**config.mk**
```make
export PLATFORM = asap7
export DESIGN_NAME = matrix_rd_seq
export DESIGN_NICKNAME = d
export VERILOG_FILES = /design/src/rtl/matrix_rd_seq.sv
export SDC_FILE = /design/constraint.sdc
export NUM_CORES = 1
export LEC_CHECK = 0
export ABC_AREA = 1
export BUFFER_PORTS_ARGS = -buffer_cell BUFx2_ASAP7_75t_R
export CORE_UTILIZATION = 55
export CORNER = BC
export CTS_BUF_LIST = BUFx2_ASAP7_75t_R
export CTS_CLUSTER_SIZE = 25
export DETAILED_ROUTE_END_ITERATION = 8
export PLACE_DENSITY = 0.72
export REMOVE_ABC_BUFFERS = 1
export SYNTH_ARGS = -nofsm -noshare
export SYNTH_HDL_FRONTEND = slang
export SYNTH_SLANG_ARGS = --single-unit
export TNS_END_PERCENT = 5
```
**constraint.sdc**
```tcl
# times in ps, capacitances in fF
create_clock -name CLK -period 285 [get_ports CLK]
set_clock_uncertainty 10 [all_clocks]
set_input_delay 0 -clock CLK [delete_from_list [all_inputs] [get_ports CLK]]
set_output_delay 0 -clock CLK [all_outputs]
set_load 10 [all_outputs]
```
**src/rtl/matrix_rd_seq.sv**
```systemverilog
// Matrix read sequencer: walks (row, col) of a latched matrix, issues linear memory reads,
// and re-tags in-order responses as an element stream. Define MATRIX_RD_SEQ_COL_MAJOR_EN for column-major order.
module matrix_rd_seq #(
    parameter int MSB = 11,
    parameter int DW  = 16
) (
    input  logic          CLK,
    input  logic          RST,
    input  logic          start,
    input  logic [MSB:0]  row_max,
    input  logic [MSB:0]  col_max,
    output logic          busy,
    output logic          done,
    output logic          req_valid,
    input  logic          req_ready,
    output logic [MSB:0]  req_addr,
    input  logic          rsp_valid,
    input  logic [DW-1:0] rsp_data,
    output logic          out_valid,
    input  logic          out_ready,
    output logic [DW-1:0] out_data,
    output logic [MSB:0]  out_row,
    output logic [MSB:0]  out_col,
    output logic          out_last,
    output logic          rsp_err
);

    localparam int KW = $clog2(MSB + 2);

    typedef enum logic [1:0] {IDLE, RUN, DRAIN} state_t;

    state_t        state, state_nx;
    logic [MSB:0]  row_max_q, col_max_q, cur_row, cur_col;
    logic [KW-1:0] shift_q, shift_d;
    logic [2:0]    meta_cnt, data_cnt;
    logic [1:0]    meta_wr, meta_rd, data_wr, data_rd;
    logic [MSB:0]  meta_row  [4];
    logic [MSB:0]  meta_col  [4];
    logic          meta_last [4];
    logic [DW-1:0] data_mem  [4];
    logic          start_acc, req_hs, out_hs, rsp_acc, rsp_drop, cur_last;

    // Column width in address bits = number of trailing ones in col_max (lowest zero wins).
    always_comb begin
        shift_d = KW'(MSB + 1);
        for (int i = MSB; i >= 0; i--) begin
            if (!col_max[i]) shift_d = KW'(i);
        end
    end

    assign start_acc = (state == IDLE) && start;
    assign req_valid = (state == RUN) && (meta_cnt < 3'd4);
    assign req_hs    = req_valid && req_ready;
    assign out_valid = (data_cnt != 3'd0);
    assign out_hs    = out_valid && out_ready;
    // A beat is only legal while some request still lacks its data.
    assign rsp_acc   = rsp_valid && (data_cnt != meta_cnt);
    assign rsp_drop  = rsp_valid && !rsp_acc;
    assign cur_last  = (cur_row == row_max_q) && (cur_col == col_max_q);
    assign req_addr  = (cur_row << shift_q) | cur_col;

    assign out_data  = out_valid ? data_mem[data_rd]  : '0;
    assign out_row   = out_valid ? meta_row[meta_rd]  : '0;
    assign out_col   = out_valid ? meta_col[meta_rd]  : '0;
    assign out_last  = out_valid ? meta_last[meta_rd] : 1'b0;

    always_ff @(posedge CLK or posedge RST) begin
        if (RST) state <= IDLE;
        else     state <= state_nx;
    end

    // NOTE: every output of a combinational block gets a default first so no latch is inferred.
    always_comb begin
        state_nx = state;
        busy     = (state != IDLE);
        case (state)
            IDLE:    if (start) state_nx = RUN;
            RUN:     if (req_hs && cur_last) state_nx = DRAIN;
            DRAIN:   if (out_hs && out_last) state_nx = IDLE;
            default: state_nx = IDLE;
        endcase
    end

    always_ff @(posedge CLK or posedge RST) begin
        if (RST) begin
            row_max_q <= '0;
            col_max_q <= '0;
            shift_q   <= '0;
            cur_row   <= '0;
            cur_col   <= '0;
            meta_cnt  <= '0;
            data_cnt  <= '0;
            meta_wr   <= '0;
            meta_rd   <= '0;
            data_wr   <= '0;
            data_rd   <= '0;
            done      <= 1'b0;
            rsp_err   <= 1'b0;
        end else begin
            done <= (state == DRAIN) && out_hs && out_last;

            if (start_acc) begin
                row_max_q <= row_max;
                col_max_q <= col_max;
                shift_q   <= shift_d;
                cur_row   <= '0;
                cur_col   <= '0;
                rsp_err   <= 1'b0;
            end else if (req_hs) begin
`ifdef MATRIX_RD_SEQ_COL_MAJOR_EN
                if (cur_row == row_max_q) begin
                    cur_row <= '0;
                    cur_col <= cur_col + 1'b1;
                end else begin
                    cur_row <= cur_row + 1'b1;
                end
`else
                if (cur_col == col_max_q) begin
                    cur_col <= '0;
                    cur_row <= cur_row + 1'b1;
                end else begin
                    cur_col <= cur_col + 1'b1;
                end
`endif
            end

            if (rsp_drop) rsp_err <= 1'b1;

            if (req_hs)  meta_wr <= meta_wr + 1'b1;
            if (rsp_acc) data_wr <= data_wr + 1'b1;
            if (out_hs) begin
                meta_rd <= meta_rd + 1'b1;
                data_rd <= data_rd + 1'b1;
            end
            meta_cnt <= meta_cnt + 3'(req_hs)  - 3'(out_hs);
            data_cnt <= data_cnt + 3'(rsp_acc) - 3'(out_hs);
        end
    end

    // NOTE: FIFO storage has no reset; validity lives in the counts, and outputs are gated by out_valid.
    always_ff @(posedge CLK) begin
        if (req_hs) begin
            meta_row[meta_wr]  <= cur_row;
            meta_col[meta_wr]  <= cur_col;
            meta_last[meta_wr] <= cur_last;
        end
        if (rsp_acc) data_mem[data_wr] <= rsp_data;
    end

endmodule

```
==> metrics.md, run 1 <==
| Metric | Value |
|---|---|
| Pwr dens | 37930 nW/µm² |
| Final Worst Setup Slack | 9.767 ps |
| Measured slew at the worst slew-check pin | 157.6 ps |
| Syn Area/Cell | 0.1343 µm² |
| DRT Wirelength | 3.668 mm |
| Starting DRT DRC Count | 309 |
| Final Hold Fails | 0 |
| Worst path arrival time | 265 ps |
| Asr flop ratio synth | 29.91% |
| Placer Congestion | 0.5462 |
| Root Buffer | BUFx2 |
| Worst setup EP type | primary output |
| Final ANT Viol Nets | 0 |
| First-pass GRT wire length | 5.827 mm |
| DP Area | 179.7 µm² |
| Filler Cell Count | 1512 |
| Longest Clk Path Bufs | 3 |
| Max Cap Violations | 0 |
| Fin crit share | 96.57% |
| Post-synth top area share | 28.22% |
| Post-DP HPWL | 2.107 mm |
| Post-place setup slack | 24.57 ps |
| Share of cells above drive strength 1 | 35.18% |
| Critical path fanouts, max | 40 |
| Die W | 19.55 µm |
| Nets@finish | 1790 |
| IO Pins | 104 |
| Leading area contributor after synthesis | DFFHQNx1 |
| RSZ-0062 raised after global routing | yes |
| Syn Inst Count | 1262 |
| Outcome | finished clean |
| Register area share after synthesis | 43.89% |
| VDD IR max | 8962 µV |
| Total CTS buffers | 42 |
| CTS tree | done |
| Slew Viols, Final | 0 |
| ANT cells | 0 |
| Total leakage power | 116.5 nW |
| Pin count of the biggest net entering global routing | 61 |
| Final Cell Area | 209.0 µm² |
| Synthesis-to-finish area growth | 23.38% |
| Die ar. | 382.2 µm² |
| Synth cell types | 38 |
| Synth cell count leaders | AO21x1, NOR2x1, DFFHQNx1 |
| Post-Syn Area | 169.4 µm² |
| H-tree Lvls | 2 |
| Total iterations of the first detailed-routing run | 4 |
| Ranking of synthesized cells by area | DFFHQNx1, AO21x1, DFFASRHQNx1 |
| Finish-stage setup viols | 0 |
| Yosys reg bits | 234 |
| CP delay by family, top | flip-flops |
| FMAX | 3633 MHz |
| Reg2reg setup slack | 13 ps |
| Clock slew at reported path FFs | 20 ps |
| YS warnings | 1 |
| Clock Latency Late Sink | 70 ps |
| Sink Count | 234 |
| Synth Flop Type | DFFHQNx1 |
| Average wire per standard cell | 1.935 µm |
| CP Buf/Inv Count | 2 |
| Top-count cell post-synth | AO21x1 |
| Slew margin rel. | 50.74% |
| DR vias | 12998 |
| Gr usage total | 11.49% |
| I/O Buffers | 103 |
| Vias in the first global route | 11891 |
| Initial core utilization | 56.04% |
| Slowest stage cell on the critical path | DFFASRHQNx1 |
| Crit start category | flop |
| CORE AREA | 302.3 µm² |
| Post-route setup TNS | 0 ps |
| Overflow after GRT | 0 |
| Minimum clock period | 275.2 ps |
| Max incr delay on CP | 50 ps |
| Die height | 19.55 µm |
| Vias/cell | 6.855 |
| Critical path type | flop to primary output |
| Remaining DRCs | 0 |
| Tot Pwr | 7.929 mW |
| CP Data Required Time | 275 ps |
| Site row count | 64 |
| Worst-path cell chain | AND3x2 -> BUFx6f -> AOI21x1 -> BUFx3 |
| Worst min path class | input pin to flop |
[path summary, 6_finish.rpt]
kind                                               start                   endpoint  cells past startpoint
min in group asynchronous                            RST             done$_DFF_PP0_                      9
worst min register to register  col_max_q[0]$_DFFE_PP0P_   col_max_q[0]$_DFFE_PP0P_                      1
max in group asynchronous                            RST    cur_row[10]$_DFFE_PP0P_                     10
worst max-delay path               data_cnt[2]$_DFF_PP0_                out_col[10]                      4
worst max register to register     data_cnt[1]$_DFF_PP0_  data_mem[1][14]$_DFFE_PP_                     10
worst min-delay path                          row_max[4]   row_max_q[4]$_DFFE_PP0P_                      8
[repair_timing]
item | in CTS | in global routing
hold buffers | 306 | 4
endpoints found under the hold margin | 204 | 4
pin swaps | 0 | 1
setup endpoints to repair | 43 | 54
resized for setup | 8 | 26
setup buffers | 3 | 10
[logic make-up (layout without fill, tap and decap cells)]
family | Yosys count | after routing | share of synthesized area, %
other | 1 | 70 | 0.02582
XOR/XNOR | 50 | 50 | 4.784
flip-flops | 234 | 234 | 43.89
AND/OR/NAND/NOR | 336 | 336 | 18.54
buffers and inverters | 151 | 588 | 5.662
AO/OA/AOI/OAI | 488 | 488 | 26.87
adder cells (fa/ha/maj) | 2 | 2 | 0.2409
[worst reg2reg max path: stages (launching register included)]
cell,delay [ps]
DFFASRHQNx1,50
BUFx3,20
XNOR2x2,21
AND3x1,28
NOR2x2,19
NAND2x2,15
NOR2x1,9
BUFx3,32
NOR2x1,30
AO21x1,14
BUFx2,13
[cells in the final DEF, fill, tap and decap left out, drive strengths merged]
| master | count |
|---|---|
| BUF | 509 |
| AO21 | 391 |
| NOR2 | 219 |
| DFFHQN | 164 |
| INV | 79 |
| DFFASRHQN | 70 |
| TIEHI | 70 |
| AOI21 | 56 |
| NAND2 | 43 |
| XOR2 | 31 |
| OAI21 | 25 |
| AND3 | 25 |
| AND2 | 23 |
| XNOR2 | 19 |
| OA21 | 9 |
| NAND3 | 7 |
| OR4 | 7 |
| NOR3 | 4 |
| AO32 | 3 |
| AND4 | 3 |
| OR2 | 3 |
| OR3 | 2 |
| FA | 2 |
| AO22 | 1 |
| OAI22 | 1 |
| AOI211 | 1 |
| AO221 | 1 |
[flip-flops by register name, indices dropped and copies added (netlist names)]
| signal | flops |
|---|---|
| cur_col | 12 |
| state | 2 |
| rsp_err | 1 |
| row_max_q | 12 |
| data_wr | 2 |
| meta_col | 48 |
| shift_q | 4 |
| col_max_q | 12 |
| data_mem | 64 |
| data_rd | 2 |
| meta_wr | 2 |
| meta_rd | 2 |
| done | 1 |
| meta_cnt | 3 |
| meta_row | 48 |
| data_cnt | 3 |
| meta_last | 4 |
| cur_row | 12 |
[metrics by stage]
| stage | hold WS [ps] | std cells | utilization (%) |
|---|---|---|---|
| floorplan | -8.052 | 1247 | - |
| global placement | -0.8463 | 1503 | 59.44 |
| detailed placement | -0.5356 | 1503 | 59.44 |
| CTS | 0.2647 | 1882 | 68.57 |
| global route | 0.4766 | 1896 | 69.15 |
| finish | 6.088 | 1896 | 69.15 |
[where the power goes]
group          switching (mW)  internal, mW  total [mW]  leakage [nW]
Sequential              0.437          2.17        2.61          33.7
Combinational            2.56          2.02        4.58          79.9
Clock                   0.461         0.278       0.739          2.93
Total                    3.45          4.47        7.93           116
[layout make-up]
class	count	area, µm²	area share [%]
sequential	234	74.36	35.57
timing repair buffer	451	34.28	16.40
tie	70	3.062	1.465
clock buffer	58	4.228	2.023
inverter	67	3.164	1.513
multi-input combinational	876	85.51	40.91
tap	128	3.732	1.785
clock inverter	12	0.7144	0.3417
[metal layers]
| layer | up-vias | wire length, µm | GRT usage, % |
|---|---|---|---|
| M1 | 5091 | - | - |
| M2 | 6996 | 1417 | 27.77 |
| M3 | 793 | 1782 | 23.31 |
| M4 | 118 | 362 | 2.381 |
| M5 | 0 | 105 | 2.412 |
| M6 | 0 | 0 | 0 |
| M7 | - | 0 | 0 |
No activity file was read; power rests on OpenSTA's default activity.
==> inputs of run 2 (changes only) <==
==> constraint.sdc (replaced) <==
# times in ps, capacitances in fF
create_clock -name CLK -period 285 [get_ports CLK]
set_clock_uncertainty 10 [all_clocks]
set_input_delay 14.25 -clock CLK [delete_from_list [all_inputs] [get_ports CLK]]
set_output_delay 14.25 -clock CLK [all_outputs]
set_load 10 [all_outputs]
==> run 2 against run 1 <==
Against the previous run:
- the run now ends with negative setup slack unresolved
- count of clock-buffer cells in the layout increased by 9
- register-to-register slack improved by 7 ps
- core utilization decreased by 1.1 points
- global-route usage decreased by 0.39 points
- setup slack got worse by 12 ps
- clock power increased by 2.8%
- combinational power increased by 1%
- die area unchanged
- non-clock buffer count decreased by 61
- critical path depth increased by 4
- highest routed layer unchanged
==> metrics.md, run 2 (same netlist as run 1, synthesis figures left out) <==
| Metric | Value |
|---|---|
| M4 global-route usage | 2.320% |
| Nets@finish | 1729 |
| Clock slew at reported path FFs | 18 ps |
| Critical path type | flop to primary output |
| Die height | 19.55 µm |
| Total CTS buffers | 42 |
| Fin crit share | 100.8% |
| Critical path fanouts, max | 12 |
| Final ANT Viol Nets | 0 |
| M3 wire length | 1.693 mm |
| Worst-path cell chain | BUFx6f -> AND2x2 -> AO21x1 -> AND2x2 -> AO21x1 -> AO21x1 -> NAND2x1 -> BUFx6f |
| Number of flip-flops in the largest register | 64 |
| GR peak layer | M2 |
| Synthesis-to-finish area growth | 21.49% |
| Total iterations of the first detailed-routing run | 4 |
| Measured slew at the worst slew-check pin | 127.6 ps |
| IO Pins | 104 |
| Post-place setup slack | 26.58 ps |
| Routed wl M4 | 347 µm |
| Remaining DRCs | 0 |
| Slew margin rel. | 60.14% |
| Most frequent cells in the layout | AO21x1, BUFx2, NOR2x1, DFFHQNx1 |
| Worst Hold Margin | 5.870 ps |
| RSZ-0062 raised after global routing | yes |
| I/O Buffers | 103 |
| Largest regs | data_mem: 64 flops, meta_col: 48 flops, meta_row: 48 flops |
| Die ar. | 382.2 µm² |
| Site row count | 64 |
| CORE AREA | 302.3 µm² |
| Sink Count | 234 |
| DR vias | 12559 |
| CTS tree | done |
| Failing checks | negative setup slack |
| Pin count of the biggest net entering global routing | 51 |
| H-tree Lvls | 2 |
| Grt M2 use | 26.98% |
| Root Buffer | BUFx2 |
| Slowest stage cell on the critical path | DFFASRHQNx1 |
| Final Hold Fails | 0 |
| Finish-stage setup viols | 1 |
| Vias in the first global route | 11720 |
| CP Data Required Time | 261 ps |
| Commonest non-fill, non-tap cell in the layout | AO21x1 |
| DP Area | 180.0 µm² |
| Minimum clock period | 287.2 ps |
| Largest Register | data_mem |
| Starting DRT DRC Count | 263 |
| Clock Latency Late Sink | 70 ps |
| Worst path arrival time | 263 ps |
| First-pass GRT wire length | 5.640 mm |
| Global routing usage on M3 | 22.20% |
| Crit path top cell by count | AO21x1 |
| Gr usage total | 11.09% |
| Final Worst Setup Slack | -2.171 ps |
| Overflow after GRT | 0 |
| ANT cells | 0 |
| Slew Viols, Final | 0 |
| Initial core utilization | 56.04% |
| Outcome | finished with violations |
| Share of cells above drive strength 1 | 33.00% |
| Post-DP HPWL | 2.123 mm |
| Total leakage power | 115.2 nW |
| Worst min path class | input pin to flop |
| Tot Pwr | 7.999 mW |
| Pwr dens | 38860 nW/µm² |
| Max Cap Violations | 0 |
| Post-route insts no fill | 1837 |
| DRT Wirelength | 3.527 mm |
| Die W | 19.55 µm |
| Vias/cell | 6.837 |
| Average wire per standard cell | 1.920 µm |
| Longest Clk Path Bufs | 3 |
| Dpl cells | 1503 |
| Worst setup EP type | primary output |
| Crit start category | flop |
| FMAX | 3482 MHz |
| Wl on M2 | 1.393 mm |
| Max incr delay on CP | 50 ps |
| Placer Congestion | 0.5422 |
| Final Cell Area | 205.8 µm² |
| VDD IR max | 9141 µV |
[run 2: changes by cell type in the layout (fill, tap and decap cells not counted), sizes merged]
cell,before,now
BUF,509,457
INV,79,72
[run 2: final timing paths]
check,from,endpoint,slack [ps],cells past startpoint
max in group asynchronous,RST,cur_col[11]$_DFFE_PP0P_,200,8
max reg2reg,data_cnt[0]$_DFF_PP0_,meta_cnt[2]$_DFF_PP0_,19,8
min,row_max[10],row_max_q[10]$_DFFE_PP0P_,6,7
min in group asynchronous,RST,col_max_q[2]$_DFFE_PP0P_,11,8
min reg2reg,col_max_q[0]$_DFFE_PP0P_,col_max_q[0]$_DFFE_PP0P_,30,1
max,shift_q[0]$_DFFE_PP0P_,req_addr[4],-2,8
[run 2: routing by layer]
metal	part of all wire, %	vias to the layer above
M1	-	4971
M2	39	6772
M3	48	708
M4	9.8	108
M5	2.6	0
M6	0	0
M7	0	-
[run 2: cell type report]
type	count	area, µm²
tap	128	3.732
clock buffer	67	4.884
timing repair buffer	390	30.87
inverter	67	3.164
fill	1542	96.49
multi-input combinational	876	85.45
sequential	234	74.36
tie	70	3.062
clock inverter	5	0.3208
[run 2: stage by stage]
| stage | TNS, ps | util, % |
|---|---|---|
| 2_1_floorplan | -10769 | - |
| 3_3_place_gp | 0 | 59.53 |
| 3_5_place_dp | 0 | 59.53 |
| 4_1_cts | -12.70 | 67.57 |
| 5_1_grt | -146.0 | 68.08 |
| 6_report | -2.171 | 68.08 |
[run 2: repair_timing]
action                     in CTS  in global routing
hold buffers                  248                  2
pin swaps                       1                  0
setup endpoints to repair      50                 48
hold endpoints to repair      159                  2
setup buffers                   5                  7
resized for setup              28                 39
[run 2: critical path: cells and delay by family (launching register included)]
| kind | cells | cell delay (ps) |
|---|---|---|
| flip-flops | 1 | 50 |
| AO/OA/AOI/OAI | 3 | 57 |
| buffers and inverters | 2 | 40 |
| AND/OR/NAND/NOR | 3 | 44 |
[run 2: power breakdown]
part | internal (mW) | total, mW | switching (mW) | leakage [nW]
Clock | 0.310 | 0.760 | 0.449 | 3.11
Sequential | 2.18 | 2.61 | 0.438 | 33.7
Combinational | 2.07 | 4.63 | 2.55 | 78.4
==> inputs of run 3 (changes only) <==
Settings changed: ABC_AREA 1 to not set.
==> run 3 against run 2 <==
Against the previous run:
- final area increased by 1.4%
- routed wire length is 0.31% higher
- register-to-register slack improved by 2 ps
- non-clock buffer count grew 7
- global-route usage about the same
- sequential cell count unchanged
- core utilization decreased by 0.55 points
- the run still ends with negative setup slack unresolved
- power rose by 6.6%
- critical path depth increased by 1
==> metrics.md, run 3 <==
| Metric | Value |
|---|---|
| Outcome | finished with violations |
| Failing checks | negative setup slack |
| Filler Cell Count | 1619 |
| Synthesis-to-finish area growth | 21.72% |
| YS warnings | 1 |
| Synth cell count leaders | NAND2x1, OA21x2, DFFHQNx1 |
| Critical path fanouts, max | 8 |
| Hold EP | meta_cnt[1]$_DFF_PP0_ |
| Clock Latency Late Sink | 68 ps |
| Die height | 19.65 µm |
| Total iterations of the first detailed-routing run | 6 |
| Register area share after synthesis | 43.38% |
| DR vias | 12676 |
| FMAX | 3455 MHz |
| I/O Buffers | 103 |
| Hold_sp | out_ready |
| Most frequent cells in the layout | BUFx2, NAND2x1, OA21x2, DFFHQNx1, INVx1 |
| Dpl cells | 1547 |
| Final ANT Viol Nets | 0 |
| Ranking of synthesized cells by area | DFFHQNx1, DFFASRHQNx1, NAND2x1 |
| M4 global-route usage | 2.486% |
| Grt M2 use | 26.37% |
| Post-Syn Area | 171.4 µm² |
| Critical path type | flop to primary output |
| ANT cells | 0 |
| Hold Crit Depth | 6 |
| Worst setup EP type | primary output |
| Average wire per standard cell | 1.884 µm |
| Minimum clock period | 289.4 ps |
| CORE AREA | 309.0 µm² |
| Vias in the first global route | 11907 |
| Yosys reg bits | 234 |
| Placer Congestion | 0.5819 |
| Synth Flop Type | DFFHQNx1 |
| Final Hold Fails | 0 |
| Die ar. | 386.3 µm² |
| Fin crit share | 101.5% |
| First-pass GRT wire length | 5.654 mm |
| FF-to-FF End | data_cnt[2]$_DFF_PP0_ |
| Adder-Cell Fraction of Synth Area | 0.2382% |
| Post-route insts no fill | 1878 |
| Starting DRT DRC Count | 224 |
| Top-count cell post-synth | NAND2x1 |
| Largest regs | data_mem: 64 flops, meta_col: 48 flops, meta_row: 48 flops |
| Syn Inst Count | 1295 |
| Worst r2r src | meta_cnt[1]$_DFF_PP0_ |
| Tot Pwr | 8.525 mW |
| Total leakage power | 124.1 nW |
| Max Cap Violations | 0 |
| Largest Register | data_mem |
| Leading area contributor after synthesis | DFFHQNx1 |
| Asr flop ratio synth | 29.91% |
| Commonest non-fill, non-tap cell in the layout | BUFx2 |
| Crit start category | flop |
| Global routing usage on M3 | 22.75% |
| Measured slew at the worst slew-check pin | 119.5 ps |
| Post-DP HPWL | 2.129 mm |
| Nets@finish | 1768 |
| Final core occ | 67.54% |
| Share of cells above drive strength 1 | 48.34% |
| RSZ-0062 raised after global routing | yes |
| Pwr dens | 40860 nW/µm² |
| Worst path arrival time | 265 ps |
| Main combinational cell family by area after synthesis | compound AO/OA/AOI/OAI gates |
| IO Pins | 104 |
| Reg2reg setup slack | 22 ps |
| Root Buffer | BUFx2 |
| Sink Count | 234 |
| Site row count | 65 |
| Post-synthesis xor/xnor area fraction | 4.865% |
| GR peak layer | M2 |
| CP Data Required Time | 261 ps |
| Gr usage total | 11.14% |
| DRT Wirelength | 3.538 mm |
| Longest Clk Path Bufs | 3 |
| Simple-gate share of the synthesized area | 20.77% |
| Total CTS buffers | 42 |
| Compound-Gate Fraction of Synth Area | 23.61% |
| CTS tree | done |
| Syn Area/Cell | 0.1324 µm² |
| Clock slew at reported path FFs | 20 ps |
| Slew margin rel. | 62.64% |
| Slew Viols, Final | 0 |
| Remaining DRCs | 0 |
| Pin count of the biggest net entering global routing | 64 |
| VDD IR max | 11060 µV |
| Overflow after GRT | 0 |
| Vias/cell | 6.750 |
| H-tree Lvls | 2 |
| Synth cell types | 35 |
| Number of flip-flops in the largest register | 64 |
| Reg2reg path depth | 8 |
| Initial core utilization | 55.48% |
| Final Worst Setup Slack | -4.402 ps |
| Die W | 19.65 µm |
| Worst Hold Margin | 7.227 ps |
| Post-synth top area share | 27.90% |
| Worst min path class | input pin to flop |
| Finish-stage setup viols | 5 |
-- run 3: changes by cell type after synthesis, moves of 9 or more --
cell,change
NOR2x1,-141
OA211x2,+92
OR2x2,+24
OA21x2,+158
AO21x1,-287
OR3x1,+12
NAND2x1,+157
INVx1,+69
AOI21x1,-48
XNOR2x2,+9
AND3x1,+9
AND2x2,+9
OAI21x1,-18
-- run 3: kinds of logic (layout without fill, tap and decap cells) --
group / after synthesis / after routing
other: 1 / 70
and+or+nand+nor: 399 / 399
DFF: 234 / 234
AOI/OAI and AO/OA: 390 / 390
buffers and inverters: 217 / 601
adders and majority gates: 2 / 2
xor gates and xnor gates: 52 / 52
-- run 3: worst max path at each step --
stage,startpoint,cells after the start,end
finish,shift_q[1]$_DFFE_PP0P_,9,req_addr[9]
CTS,shift_q[1]$_DFFE_PP0P_,9,req_addr[8]
detailed placement,data_cnt[2]$_DFF_PP0_,8,data_cnt[2]$_DFF_PP0_
global placement,data_cnt[2]$_DFF_PP0_,8,data_cnt[2]$_DFF_PP0_
floorplan,meta_rd[0]$_DFFE_PP0P_,5,state[1]$_DFFE_PP0P_
global route,shift_q[1]$_DFFE_PP0P_,8,req_addr[4]
-- run 3: repair_timing --
action	CTS	global route
endpoints found under the setup margin	45	45
gates cloned	2	0
pin swaps	0	0
resized for setup	32	7
setup buffers	12	2
hold buffers	242	1
endpoints found under the hold margin	188	2
-- run 3: routing by layer --
metal / routed length [µm] / up-vias
M6: 0 / 0
M2: 1383 / 6837
M1: - / 5062
M5: 118 / 0
M4: 323 / 130
M7: 0 / -
M3: 1713 / 647
-- run 3: final cells by class --
| class | count | area (µm²) | area share [%] |
|---|---|---|---|
| tap | 130 | 3.791 | 1.817 |
| sequential | 234 | 74.36 | 35.64 |
| timing repair buffer | 397 | 31.61 | 15.15 |
| inverter | 132 | 5.817 | 2.788 |
| clock buffer | 69 | 5.030 | 2.411 |
| clock inverter | 3 | 0.1604 | 0.07686 |
| tie | 70 | 3.062 | 1.467 |
| multi-input combinational | 843 | 84.83 | 40.65 |
-- run 3: worst max-delay path: stages, from the launching register on --
cell	delay (ps)
DFFASRHQNx1	50
BUFx6f	21
BUFx3	15
NAND2x1	7
OA21x2	20
AO21x1	14
OR2x2	14
OA21x2	15
AO221x1	23
BUFx6f	17
-- run 3: per-stage QoR --
| stage | setup TNS [ps] | setup slack, ps | instance area (µm²) |
|---|---|---|---|
| after floorplan | -3545 | -117.1 | 168.0 |
| after global placement | 0 | 30.76 | 183.3 |
| after detailed placement | 0 | 27.62 | 183.3 |
| after CTS | -26.84 | -7.435 | 208.1 |
| after global routing | -158.4 | -17.14 | 208.7 |
| final | -15.26 | -4.402 | 208.7 |
-- run 3: power by group --
part	total, mW	switching, mW	internal [mW]
clock	0.757	0.442	0.315
combinational	5.08	2.61	2.47
sequential	2.68	0.448	2.24
total	8.53	3.50	5.02
